===== config.mk =====
export PLATFORM = ihp-sg13g2
export DESIGN_NAME = seq_shifter
export DESIGN_NICKNAME = d
export VERILOG_FILES = /design/src/rtl/seq_shifter.sv
export SDC_FILE = /design/constraint.sdc
export NUM_CORES = 1
export LEC_CHECK = 0
export ABC_AREA = 1
export BUFFER_PORTS_ARGS = -buffer_cell sg13g2_buf_2
export CORE_MARGIN = 24
export CORE_UTILIZATION = 54
export CTS_CLUSTER_SIZE = 7
export DETAILED_ROUTE_END_ITERATION = 6
export GPL_ROUTABILITY_DRIVEN = 0
export PLACE_DENSITY = 0.8
export REMOVE_ABC_BUFFERS = 1
export SYNTH_ARGS = -nofsm -noshare
export SYNTH_HDL_FRONTEND = slang
export SYNTH_SLANG_ARGS = --single-unit

===== constraint.sdc =====
create_clock -name clk -period 1.1 [get_ports clk]
set_input_delay 0.22 -clock clk [delete_from_list [all_inputs] [get_ports clk]]
set_output_delay 0.22 -clock clk [all_outputs]
set_load 0.1 [all_outputs]

===== src/rtl/seq_shifter.sv =====
// Multi-cycle shifter/rotator, STEP positions per clock, valid/ready on both sides.
// Rotate ops are built only when SEQ_SHIFTER_ROTATE_EN is defined.
module seq_shifter #(
    parameter int WIDTH = 16,
    parameter int STEP  = 1,
    parameter int AW    = $clog2(WIDTH)
) (
    input  logic             clk,
    input  logic             rst_n,
    input  logic             in_valid,
    output logic             in_ready,
    input  logic [WIDTH-1:0] in_data,
    input  logic [2:0]       in_op,
    input  logic [AW-1:0]    in_amt,
    output logic             out_valid,
    input  logic             out_ready,
    output logic [WIDTH-1:0] out_data,
    output logic             out_carry,
    output logic             out_err
);

    typedef enum logic [1:0] {IDLE, SHIFT, DONE} state_t;

    localparam int AWP = AW + 1;
    localparam logic [AW:0] STEP_C  = AWP'(STEP);
    localparam logic [AW:0] WIDTH_C = AWP'(WIDTH);

    state_t           state_q, state_d;
    logic             in_ready_q, in_ready_d;
    logic             out_valid_q, out_valid_d;
    logic [WIDTH-1:0] data_q, data_d;
    logic             carry_q, carry_d;
    logic             err_q, err_d;
    logic [2:0]       op_q, op_d;
    logic [AW-1:0]    rem_q, rem_d;

    logic [AW:0]      rem_x;
    logic [AW:0]      k;
    logic [AW:0]      kinv;
    logic [AW-1:0]    rem_nxt;
    logic [WIDTH-1:0] lsl, lsr, asr;
    logic [WIDTH-1:0] hi_out, lo_out;
    logic             illegal;

    // k never exceeds remaining, which is at most WIDTH-1
    assign rem_x   = {1'b0, rem_q};
    assign k       = (rem_x < STEP_C) ? rem_x : STEP_C;
    assign kinv    = WIDTH_C - k;
    assign rem_nxt = rem_q - k[AW-1:0];

    assign lsl    = data_q << k;
    assign lsr    = data_q >> k;
    assign asr    = $signed(data_q) >>> k;
    assign hi_out = data_q >> kinv;
    assign lo_out = data_q >> (k - AWP'(1));

`ifdef SEQ_SHIFTER_ROTATE_EN
    logic [WIDTH-1:0] rol, ror;
    assign rol     = lsl | (data_q >> kinv);
    assign ror     = lsr | (data_q << kinv);
    assign illegal = (in_op > 3'd5);
`else
    assign illegal = (in_op > 3'd3);
`endif

    always_comb begin
        state_d     = state_q;
        out_valid_d = out_valid_q;
        data_d      = data_q;
        carry_d     = carry_q;
        err_d       = err_q;
        op_d        = op_q;
        rem_d       = rem_q;
        unique case (state_q)
            IDLE: begin
                if (in_valid && in_ready_q) begin
                    data_d  = in_data;
                    op_d    = in_op;
                    rem_d   = in_amt;
                    carry_d = 1'b0;
                    err_d   = 1'b0;
                    if (in_op == 3'd0 || in_amt == '0 || illegal) begin
                        state_d     = DONE;
                        out_valid_d = 1'b1;
                        err_d       = illegal;
                    end else begin
                        state_d = SHIFT;
                    end
                end
            end
            SHIFT: begin
                rem_d = rem_nxt;
                case (op_q)
                    3'd1: begin
                        data_d  = lsl;
                        carry_d = hi_out[0];
                    end
                    3'd2: begin
                        data_d  = lsr;
                        carry_d = lo_out[0];
                    end
                    3'd3: begin
                        data_d  = asr;
                        carry_d = lo_out[0];
                    end
`ifdef SEQ_SHIFTER_ROTATE_EN
                    3'd4: begin
                        data_d  = rol;
                        carry_d = rol[0];
                    end
                    3'd5: begin
                        data_d  = ror;
                        carry_d = ror[WIDTH-1];
                    end
`endif
                    default: data_d = data_q;
                endcase
                if (rem_nxt == '0) begin
                    state_d     = DONE;
                    out_valid_d = 1'b1;
                end
            end
            DONE: begin
                if (out_ready) begin
                    out_valid_d = 1'b0;
                    state_d     = IDLE;
                end
            end
            default: state_d = IDLE;
        endcase
        in_ready_d = (state_d == IDLE);
    end

    always_ff @(posedge clk or negedge rst_n) begin
        if (!rst_n) begin
            state_q     <= IDLE;
            in_ready_q  <= 1'b0;
            out_valid_q <= 1'b0;
            data_q      <= '0;
            carry_q     <= 1'b0;
            err_q       <= 1'b0;
            op_q        <= '0;
            rem_q       <= '0;
        end else begin
            state_q     <= state_d;
            in_ready_q  <= in_ready_d;
            out_valid_q <= out_valid_d;
            data_q      <= data_d;
            carry_q     <= carry_d;
            err_q       <= err_d;
            op_q        <= op_d;
            rem_q       <= rem_d;
        end
    end

    assign in_ready  = in_ready_q;
    assign out_valid = out_valid_q;
    assign out_data  = data_q;
    assign out_carry = carry_q;
    assign out_err   = err_q;

endmodule

==> impl_results.md, run 1 <==
* Post-Syn Area at 3177 um^2
* CP Class: reg2reg
* Max Root-Sink Buffers at 2
* End of the worst register-to-register path: out_data[10]
* Min-delay src: in_op[1]
* Pwr Total at 5.485 mW
* Vias in the first global route at 1,707
* Worst-path clk slew at 50 ps
* Routed wire per std cell at 22.19 um
* Clock skew at 3.230 ps
* Finished Layout Cells at 307
* Post-DP HPWL at 5408 um
* Hold EP: op_q[1]
* Die Width at 124.7 um
* Leakage at 121.2 nW
* Synth area leader: dfrbpq_1
* HP Class: in2reg
* Area of the multi-input gates at 1544 um^2
* Peak VDD IR at 25.00 mV
* CTS buffer count at 5
* DP Cell Count at 299
* CTS tree: built
* Pin count of the biggest net entering global routing at 9
* IO Count at 47
* Slew HR at 0.9110
* Minimum clock period at 1025 ps
* Worst r2r src: state_q[0]
* Mapped Cells at 238
* Placed inst area at 3672 um^2
* Worst r2r path cells at 8
* CTS sink cnt at 28
* Layout area overhead at 19.13%
* Nets at 336
* Worst-Margin Slew at 223.2 ps
* RSZ-0062 raised after global routing: yes
* Fin area at 3785 um^2
* Gr usage total at 0.05991
* Worst setup EP type: register
* Die Area at 15,550 um^2
* Diodes inserted at 0
* Total Routed Length at 6812 um
* Vias at 1,730
* Synthesized area per cell at 13.35 um^2
* Yosys cell types at 19
* Yosys warning count at 1
* Input/output buffers at 46
* Crit share post-route at 0.9317
* Routed Antenna Nets at 0
* Hold-critical path depth at 3
* Die H at 124.7 um
* Hold Fails Final Rpt at 0
* Max FO, Critical Path at 8
* Sequential fraction of the synthesis area at 0.4318
* Core area at 5481 um^2
* First-pass GRT wire length at 10,490 um
* Filler cell count at 313
* Top cell type's share of synthesized area at 0.4318
* Post-synthesis register bit count at 28
* Flop-to-flop setup slack at 80 ps
* Final setup TNS at 0 ps
* TritonRoute pass-1 iters at 4
* Fmax at 975.7 MHz
* Num tapcells at 0
* Outcome: complete, no violations
* PwrDens at 1449 nW/um^2
* Site Rows at 19
* Grt ovf at 0
* Initial Util at 0.5796
* Initial antenna violation count at 0
* Startpoint Class: register
* Critical Path RT at 1180 ps
* Share of layout cells above drive strength 1 at 0.2997
* Critical path arrival at 1100 ps
* CTS HTree Levels at 2
* Final setup violating endpoints at 0
* Max Cap Violations at 0
* Area contributors post-synth: dfrbpq_1, nand2_1, nand3_1, nand2_2, o21ai_1
* Fin. max-slew vios at 0
* Clock latency on the worst-skew pair at 190 ps
* CTS Root Cell: buf_4
* DRC Markers at 0
* Reg area at 1374 um^2
* Worst hold margin at 209.9 ps
* Max-fanout violation count at 0
* Avg Vias per Cell at 5.635
* Drt initial violations at 84
-- final cells by class --
type | instances | share of cell area
Multi-Input combinational cell | 179 | 0.4080
Sequential cell | 28 | 0.3629
Timing Repair Buffer | 74 | 0.1769
Inverter | 21 | 0.03308
Clock buffer | 5 | 0.01918
-- Yosys cell counts --
cell type  count
nor2_2         5
nand3_1       46
dfrbpq_1      28
a22oi_1        2
buf_8          4
nand2_2       15
nand2b_1       2
nor3_1         4
a21oi_2        2
nand4_1        1
nor2_1        12
buf_1          3
a21oi_1        7
inv_2          6
nor2b_1        3
inv_1         15
o21ai_1       15
nand2_1       65
buf_2          3
-- cell families (layout without fill, tap and decap cells) --
| family | count (synthesis) | count (layout) | synth area share |
|---|---|---|---|
| compound gates | 26 | 26 | 0.07879 |
| buf+inv | 31 | 100 | 0.08453 |
| flops | 28 | 28 | 0.4318 |
| simple gates | 153 | 153 | 0.4049 |
-- worst max-delay path by stage --
stage	cells after the start	endpoint	startpoint
6_report	8	out_data[10]	state_q[0]
5_1_grt	9	out_data[7]	state_q[1]
4_1_cts	8	out_data[2]	state_q[0]
3_5_place_dp	8	out_data[2]	state_q[0]
3_3_place_gp	8	out_data[7]	state_q[0]
2_1_floorplan	8	out_data[4]	out_err
-- power breakdown --
group,switching (mW),internal [mW]
logic,2.03,0.742
registers,0.306,2.04
clock network,0.203,0.168
total,2.54,2.95
-- worst max-delay path, cell delays in order, from the launching register on --
cell and delay [ps]:
dfrbpq_2 210, nand2_2 70, buf_2 130, nor2_2 120, buf_2 150, nand3_1 90, nand3_1 50, nand2_1 50
nand2_1 40
-- metal layers --
| metal | up-vias | track usage | wire, um |
|---|---|---|---|
| Metal5 | - | 0 | 0 |
| Metal4 | 0 | 0.0008897 | 162 |
| Metal3 | 37 | 0.08820 | 2870 |
| Metal2 | 759 | 0.1590 | 3779 |
| Metal1 | 934 | - | - |
-- flip-flops by register name, summed over array words and instances, names as in the netlist --
| signal | count |
|---|---|
| out_data | 16 |
| state_q | 2 |
| op_q | 2 |
| in_ready | 1 |
| out_valid | 1 |
| rem_q | 4 |
| out_carry | 1 |
| out_err | 1 |
-- through the flow --
stage	worst slack (ps)	utilization
after floorplan	-241.3	-
after global placement	57.56	0.6700
after detailed placement	49.87	0.6700
after CTS	37.38	0.6832
after global routing	-19.58	0.6905
final	75.15	0.6905
-- layout by cell type (no fill, tap or decap) --
master,instances
nand2_1,65
buf_2,52
nand3_1,46
dfrbpq_1,27
buf_1,18
nand2_2,15
inv_1,15
o21ai_1,15
nor2_1,10
buf_4,8
a21oi_1,7
nor2_2,7
inv_2,6
nor3_1,4
nor2b_1,3
nand2b_1,2
a21oi_2,2
a22oi_1,2
nand4_1,1
buf_8,1
dfrbpq_2,1
-- repair_timing --
action,CTS,global route
setup buffers,0,3
gates resized for setup,0,6
setup endpoints to repair,0,17
hold buffers,0,0
endpoints found under the hold margin,0,0
(Power assumes the default switching activity.)
==> inputs of run 2 (changes only) <==
- CORE_ASPECT_RATIO: not set -> 1.5
- PLACE_DENSITY: 0.8 -> 0.83
==> impl_results.md, run 2 (same netlist as run 1, synthesis figures left out) <==
* Worst r2r src: out_err
* CTS Root Cell: buf_4
* Outcome: complete, no violations
* Peak VDD IR at 24.53 mV (-1.9%)
* Total Routed Length at 6722 um (-1.3%)
* Area of the multi-input gates at 1540 um^2 (-0.23%)
* Max Cap Violations at 0 (unchanged)
* Initial antenna violation count at 0 (unchanged)
* Placed inst area at 3685 um^2 (+0.35%)
* Vias at 1,751 (+1.2%)
* First-pass GRT wire length at 9972 um (-4.9%)
* Filler cell count at 331 (+5.8%)
* DR WL Metal3 at 2799 um (-2.5%)
* Max stage delay cell, worst path: dfrbpq_2
* CTS HTree Levels at 2 (unchanged)
* Core area at 5661 um^2 (+3.3%)
* Worst-path clk slew at 50 ps (about the same)
* CTS Hold Bufs at 0 (unchanged)
* Worst hold margin at 205.5 ps (-4.306 ps)
* Clock latency on the worst-skew pair at 200 ps (about the same)
* Die H at 141.9 um (+14%)
* Input/output buffers at 46 (unchanged)
* Max FO, Critical Path at 5 (-3)
* Gr usage total at 0.05871 (-0.001201)
* Worst setup EP type: register
* CTS tree: built
* Reg area at 1374 um^2 (unchanged)
* Diodes inserted at 0 (unchanged)
* Leading cell type in the layout, fill and taps excluded: nand2_1
* PwrDens at 1443 nW/um^2 (-0.43%)
* Post-DP HPWL at 5525 um (+2.2%)
* DP Cell Count at 301 (+0.67%)
* CTS buffer count at 5 (unchanged)
* IO Count at 47 (unchanged)
* Pin count of the biggest net entering global routing at 9 (unchanged)
* Final setup violating endpoints at 0 (unchanged)
* Final WS setup at 74.82 ps (-0.3216 ps)
* Critical Path Source: out_err
* Max FFs per register at 16 (unchanged)
* Worst-Margin Slew at 238.7 ps (+15.51 ps)
* Layout area overhead at 19.02% (about the same)
* Most frequent cells in the layout: nand2_1, buf_2, nand3_1
* Max-fanout violation count at 0 (unchanged)
* CP Class: reg2reg
* Finished Layout Cells at 308 (+0.33%)
* Highest cell delay on the worst timing path at 200 ps (about the same)
* Slew HR at 0.9048 (-0.006186)
* Max Root-Sink Buffers at 2 (unchanged)
* Vias in the first global route at 1,605 (-6.0%)
* CTS sink cnt at 28 (unchanged)
* Fin. max-slew vios at 0 (unchanged)
* Share of layout cells above drive strength 1 at 0.2857 (-0.01396)
* Clock skew at 5.363 ps (+2.133 ps)
* Critical Path RT at 1190 ps (about the same)
* Fmax at 975.4 MHz (about the same)
* Avg Vias per Cell at 5.685 (+0.89%)
* Num tapcells at 0 (unchanged)
* Critical path arrival at 1110 ps (about the same)
* Site Rows at 24 (+5)
* Hold Fails Final Rpt at 0 (unchanged)
* Metal4 WL at 275 um (+70%)
* Startpoint Class: register
* Final setup TNS at 0 ps (unchanged)
* Routed wire per std cell at 21.82 um (-1.6%)
* Fin area at 3781 um^2 (about the same)
* Drt initial violations at 175 (+110%)
* TritonRoute pass-1 iters at 4 (unchanged)
* Die Width at 110.6 um (-11%)
* Leakage at 131.7 nW (+8.7%)
* Crit share post-route at 0.9320 (about the same)
* Grt ovf at 0 (unchanged)
* HP Class: in2reg
* Routed Metal2 length at 3647 um (-3.5%)
* Nets at 337 (+0.30%)
* Routed Antenna Nets at 0 (unchanged)
* Die Area at 15,700 um^2 (+0.97%)
* Place WS at 59.36 ps (+9.489 ps)
* Critical path cell sequence: inv_2 > nand3_1 > nand2_1 > nand2_2 > a21oi_2 > inv_2 > buf_2 > nand2_2 > nand2_1
* Min-delay src: in_op[2]
* Minimum clock period at 1025 ps (+0.3216 ps)
* DRC Markers at 0 (unchanged)
* Initial Util at 0.5612 (-0.01839)
-- run 2: cell type report --
type	count	share of cell area
multi-input cells	179	0.4074
repair buffers	75	0.1771
clock buffers	5	0.01919
inverters	21	0.03311
flip-flops and latches	28	0.3632
-- run 2: power by group --
part	switching (mW)	total, mW	internal [mW]
clock	0.206	0.374	0.168
combinational	2.03	2.76	0.729
sequential	0.287	2.32	2.04
-- run 2: metal layers --
metal	share of wire	vias up	track usage
Metal1	-	938	-
Metal5	0	-	0
Metal2	0.54	764	0.1605
Metal3	0.42	49	0.08435
Metal4	0.041	0	0
-- run 2: worst paths after layout --
| path | end | slack, ps | cells after the start |
|---|---|---|---|
| worst min register to register | out_valid | 300 | 2 |
| max in group asynchronous | out_data[3] | 570 | 2 |
| worst min-delay path | out_err | 210 | 3 |
| worst max register to register | out_data[11] | 70 | 9 |
| min in group asynchronous | state_q[1] | 220 | 1 |
| worst max-delay path | out_data[11] | 70 | 9 |
-- run 2: repair_timing --
item / CTS / global route
gates resized for setup: 0 / 4
setup buffers: 0 / 2
setup endpoints to repair: 0 / 13
-- run 2: worst max-delay path, delay by kind of cell (launching register included) --
family	cells	cell delay [ps]
and+or+nand+nor	5	370
buffers and inverters	3	240
DFF	1	200
AOI/OAI and AO/OA	1	110
-- run 2: metrics by stage --
step / total power [mW] / util
2_1_floorplan: 4.311 / -
4_1_cts: 5.456 / 0.6638
6_report: 5.456 / 0.6679
5_1_grt: 5.751 / 0.6679
3_5_place_dp: 5.080 / 0.6510
3_3_place_gp: 5.049 / 0.6510
==> inputs of run 3 (changes only) <==
- REMOVE_ABC_BUFFERS: 1 -> not set
==> impl_results.md, run 3 (same netlist as run 1, synthesis figures left out) <==
* IO Count at 47 (unchanged)
* First-pass GRT wire length at 10,540 um (+5.7%)
* RSZ-0062 raised after global routing: no
* Pwr Total at 5.462 mW (+0.12%)
* Outcome: complete, no violations
* Hold EP: out_err
* Leading cell type in the layout, fill and taps excluded: nand2_1
* Die H at 141.9 um (unchanged)
* Initial antenna violation count at 0 (unchanged)
* Most frequent cells in the layout: nand2_1, buf_2, nand3_1
* Clock skew at 6.051 ps (+0.6883 ps)
* Gr usage total at 0.06095 (+0.002248)
* Worst r2r path cells at 8 (-1)
* Max Cap Violations at 0 (unchanged)
* Total Routed Length at 6760 um (+0.57%)
* Place WS at 44.60 ps (-14.76 ps)
* Routed wire per std cell at 21.95 um (+0.57%)
* Nets at 335 (-0.59%)
* Avg Vias per Cell at 5.591 (-1.7%)
* Filler cell count at 315 (-4.8%)
* Post-DP HPWL at 5561 um (+0.66%)
* Initial Util at 0.5612 (unchanged)
* Max Root-Sink Buffers at 2 (unchanged)
* Num tapcells at 0 (unchanged)
* Die Area at 15,700 um^2 (unchanged)
* DP Cell Count at 300 (-0.33%)
* Site Rows at 24 (unchanged)
* CTS tree: built
* Hold-critical path depth at 3 (unchanged)
* Crit share post-route at 0.9223 (-0.009727)
* Critical Path RT at 1180 ps (about the same)
* Critical path arrival at 1090 ps (-20 ps)
* Fin. max-slew vios at 0 (unchanged)
* Routed Antenna Nets at 0 (unchanged)
* Leakage at 134.2 nW (+1.9%)
* Flop-to-flop setup slack at 90 ps (about the same)
* Metal4 WL at 268 um (-2.5%)
* End of the worst register-to-register path: rem_q[2]
* Synth Net Count at 265
* Min-delay src: in_op[2]
* Drt initial violations at 150 (-14%)
* Finished Layout Cells at 308 (unchanged)
* Final setup violating endpoints at 0 (unchanged)
* Hold Fails Final Rpt at 0 (unchanged)
* Share of layout cells above drive strength 1 at 0.3052 (+0.01948)
* Max FO, Critical Path at 7 (+2)
* PwrDens at 1447 nW/um^2 (+0.31%)
* Pin count of the biggest net entering global routing at 9 (unchanged)
* HP Class: in2reg
* Vias at 1,722 (-1.7%)
* CTS HTree Levels at 2 (unchanged)
* TritonRoute pass-1 iters at 4 (unchanged)
* Fin util at 0.6667 (-0.001282)
* Final WS setup at 85.52 ps (+10.70 ps)
* Worst r2r src: state_q[1]
* Vias in the first global route at 1,712 (+6.7%)
* Max-fanout violation count at 0 (unchanged)
* Startpoint Class: register
* CTS buffer count at 5 (unchanged)
* Layout area overhead at 18.79%
* CP Class: reg2reg
* Worst-path clk slew at 50 ps (about the same)
* Input/output buffers at 46 (unchanged)
* Final setup TNS at 0 ps (unchanged)
* Grt ovf at 0 (unchanged)
* Core area at 5661 um^2 (unchanged)
* Die Width at 110.6 um (unchanged)
* Peak VDD IR at 25.33 mV (+3.3%)
* Slew HR at 0.9094 (+0.004661)
* DR WL Metal3 at 2768 um (-1.1%)
* Worst setup EP type: register
* Max FFs per register at 16 (unchanged)
* Minimum clock period at 1014 ps (-10.70 ps)
* CTS sink cnt at 28 (unchanged)
* Fmax at 985.7 MHz (+1.1%)
* Clock latency on the worst-skew pair at 200 ps (about the same)
* CTS Root Cell: buf_4
* DRC Markers at 0 (unchanged)
* Worst-Margin Slew at 227.0 ps (-11.69 ps)
* Routed Metal2 length at 3723 um (+2.1%)
* Diodes inserted at 0 (unchanged)
## run 3: how the worst max path moves through the flow
stage          slack, ps           end  cells after the start        from
2_1_floorplan         20  out_data[13]                      8    in_ready
3_3_place_gp          40   out_data[2]                      8  state_q[0]
3_5_place_dp          40  out_data[13]                      9    in_valid
4_1_cts               30   out_data[0]                      8  state_q[0]
5_1_grt                1      rem_q[2]                      8  state_q[1]
6_report              90      rem_q[2]                      8  state_q[1]
## run 3: power breakdown
part | internal [mW] | switching, mW | total, mW
Sequential | 2.04 | 0.302 | 2.35
Combinational | 0.698 | 2.01 | 2.71
Clock | 0.189 | 0.216 | 0.404
Total | 2.93 | 2.53 | 5.46
## run 3: worst max-delay path, stage by stage, from the launching register on
cell,delay [ps]
dfrbpq_1,190
inv_2,40
nand2_2,70
buf_2,130
inv_2,90
buf_2,110
nand2_1,90
o21ai_1,110
a21oi_1,70
## run 3: final cells by class
type,instances,area (um^2),area share
Inverter,21,125.2,0.03317
Timing Repair Buffer,73,642.3,0.1702
Clock buffer,7,87.09,0.02308
Multi-Input combinational cell,179,1540,0.4082
Sequential cell,28,1379,0.3654
## run 3: metal layers
| layer | GRT usage | up-vias | share of wire |
|---|---|---|---|
| Metal2 | 0.1704 | 738 | 0.55 |
| Metal3 | 0.08480 | 46 | 0.41 |
| Metal4 | 0 | 0 | 0.040 |
| Metal5 | 0 | - | 0 |
| Metal1 | - | 938 | - |
## run 3: what timing repair did
item	in CTS	in global routing
endpoints found under the setup margin	0	15
setup buffers	0	1
resized for setup	0	7
hold buffers	0	0
## run 3: per-stage QoR
step | hold slack (ps) | instance area [um^2]
4_1_cts | 202.9 | 3752
6_report | 210.0 | 3774
5_1_grt | 221.2 | 3774
3_5_place_dp | 299.4 | 3665
2_1_floorplan | 280.0 | 3181
3_3_place_gp | 282.8 | 3665
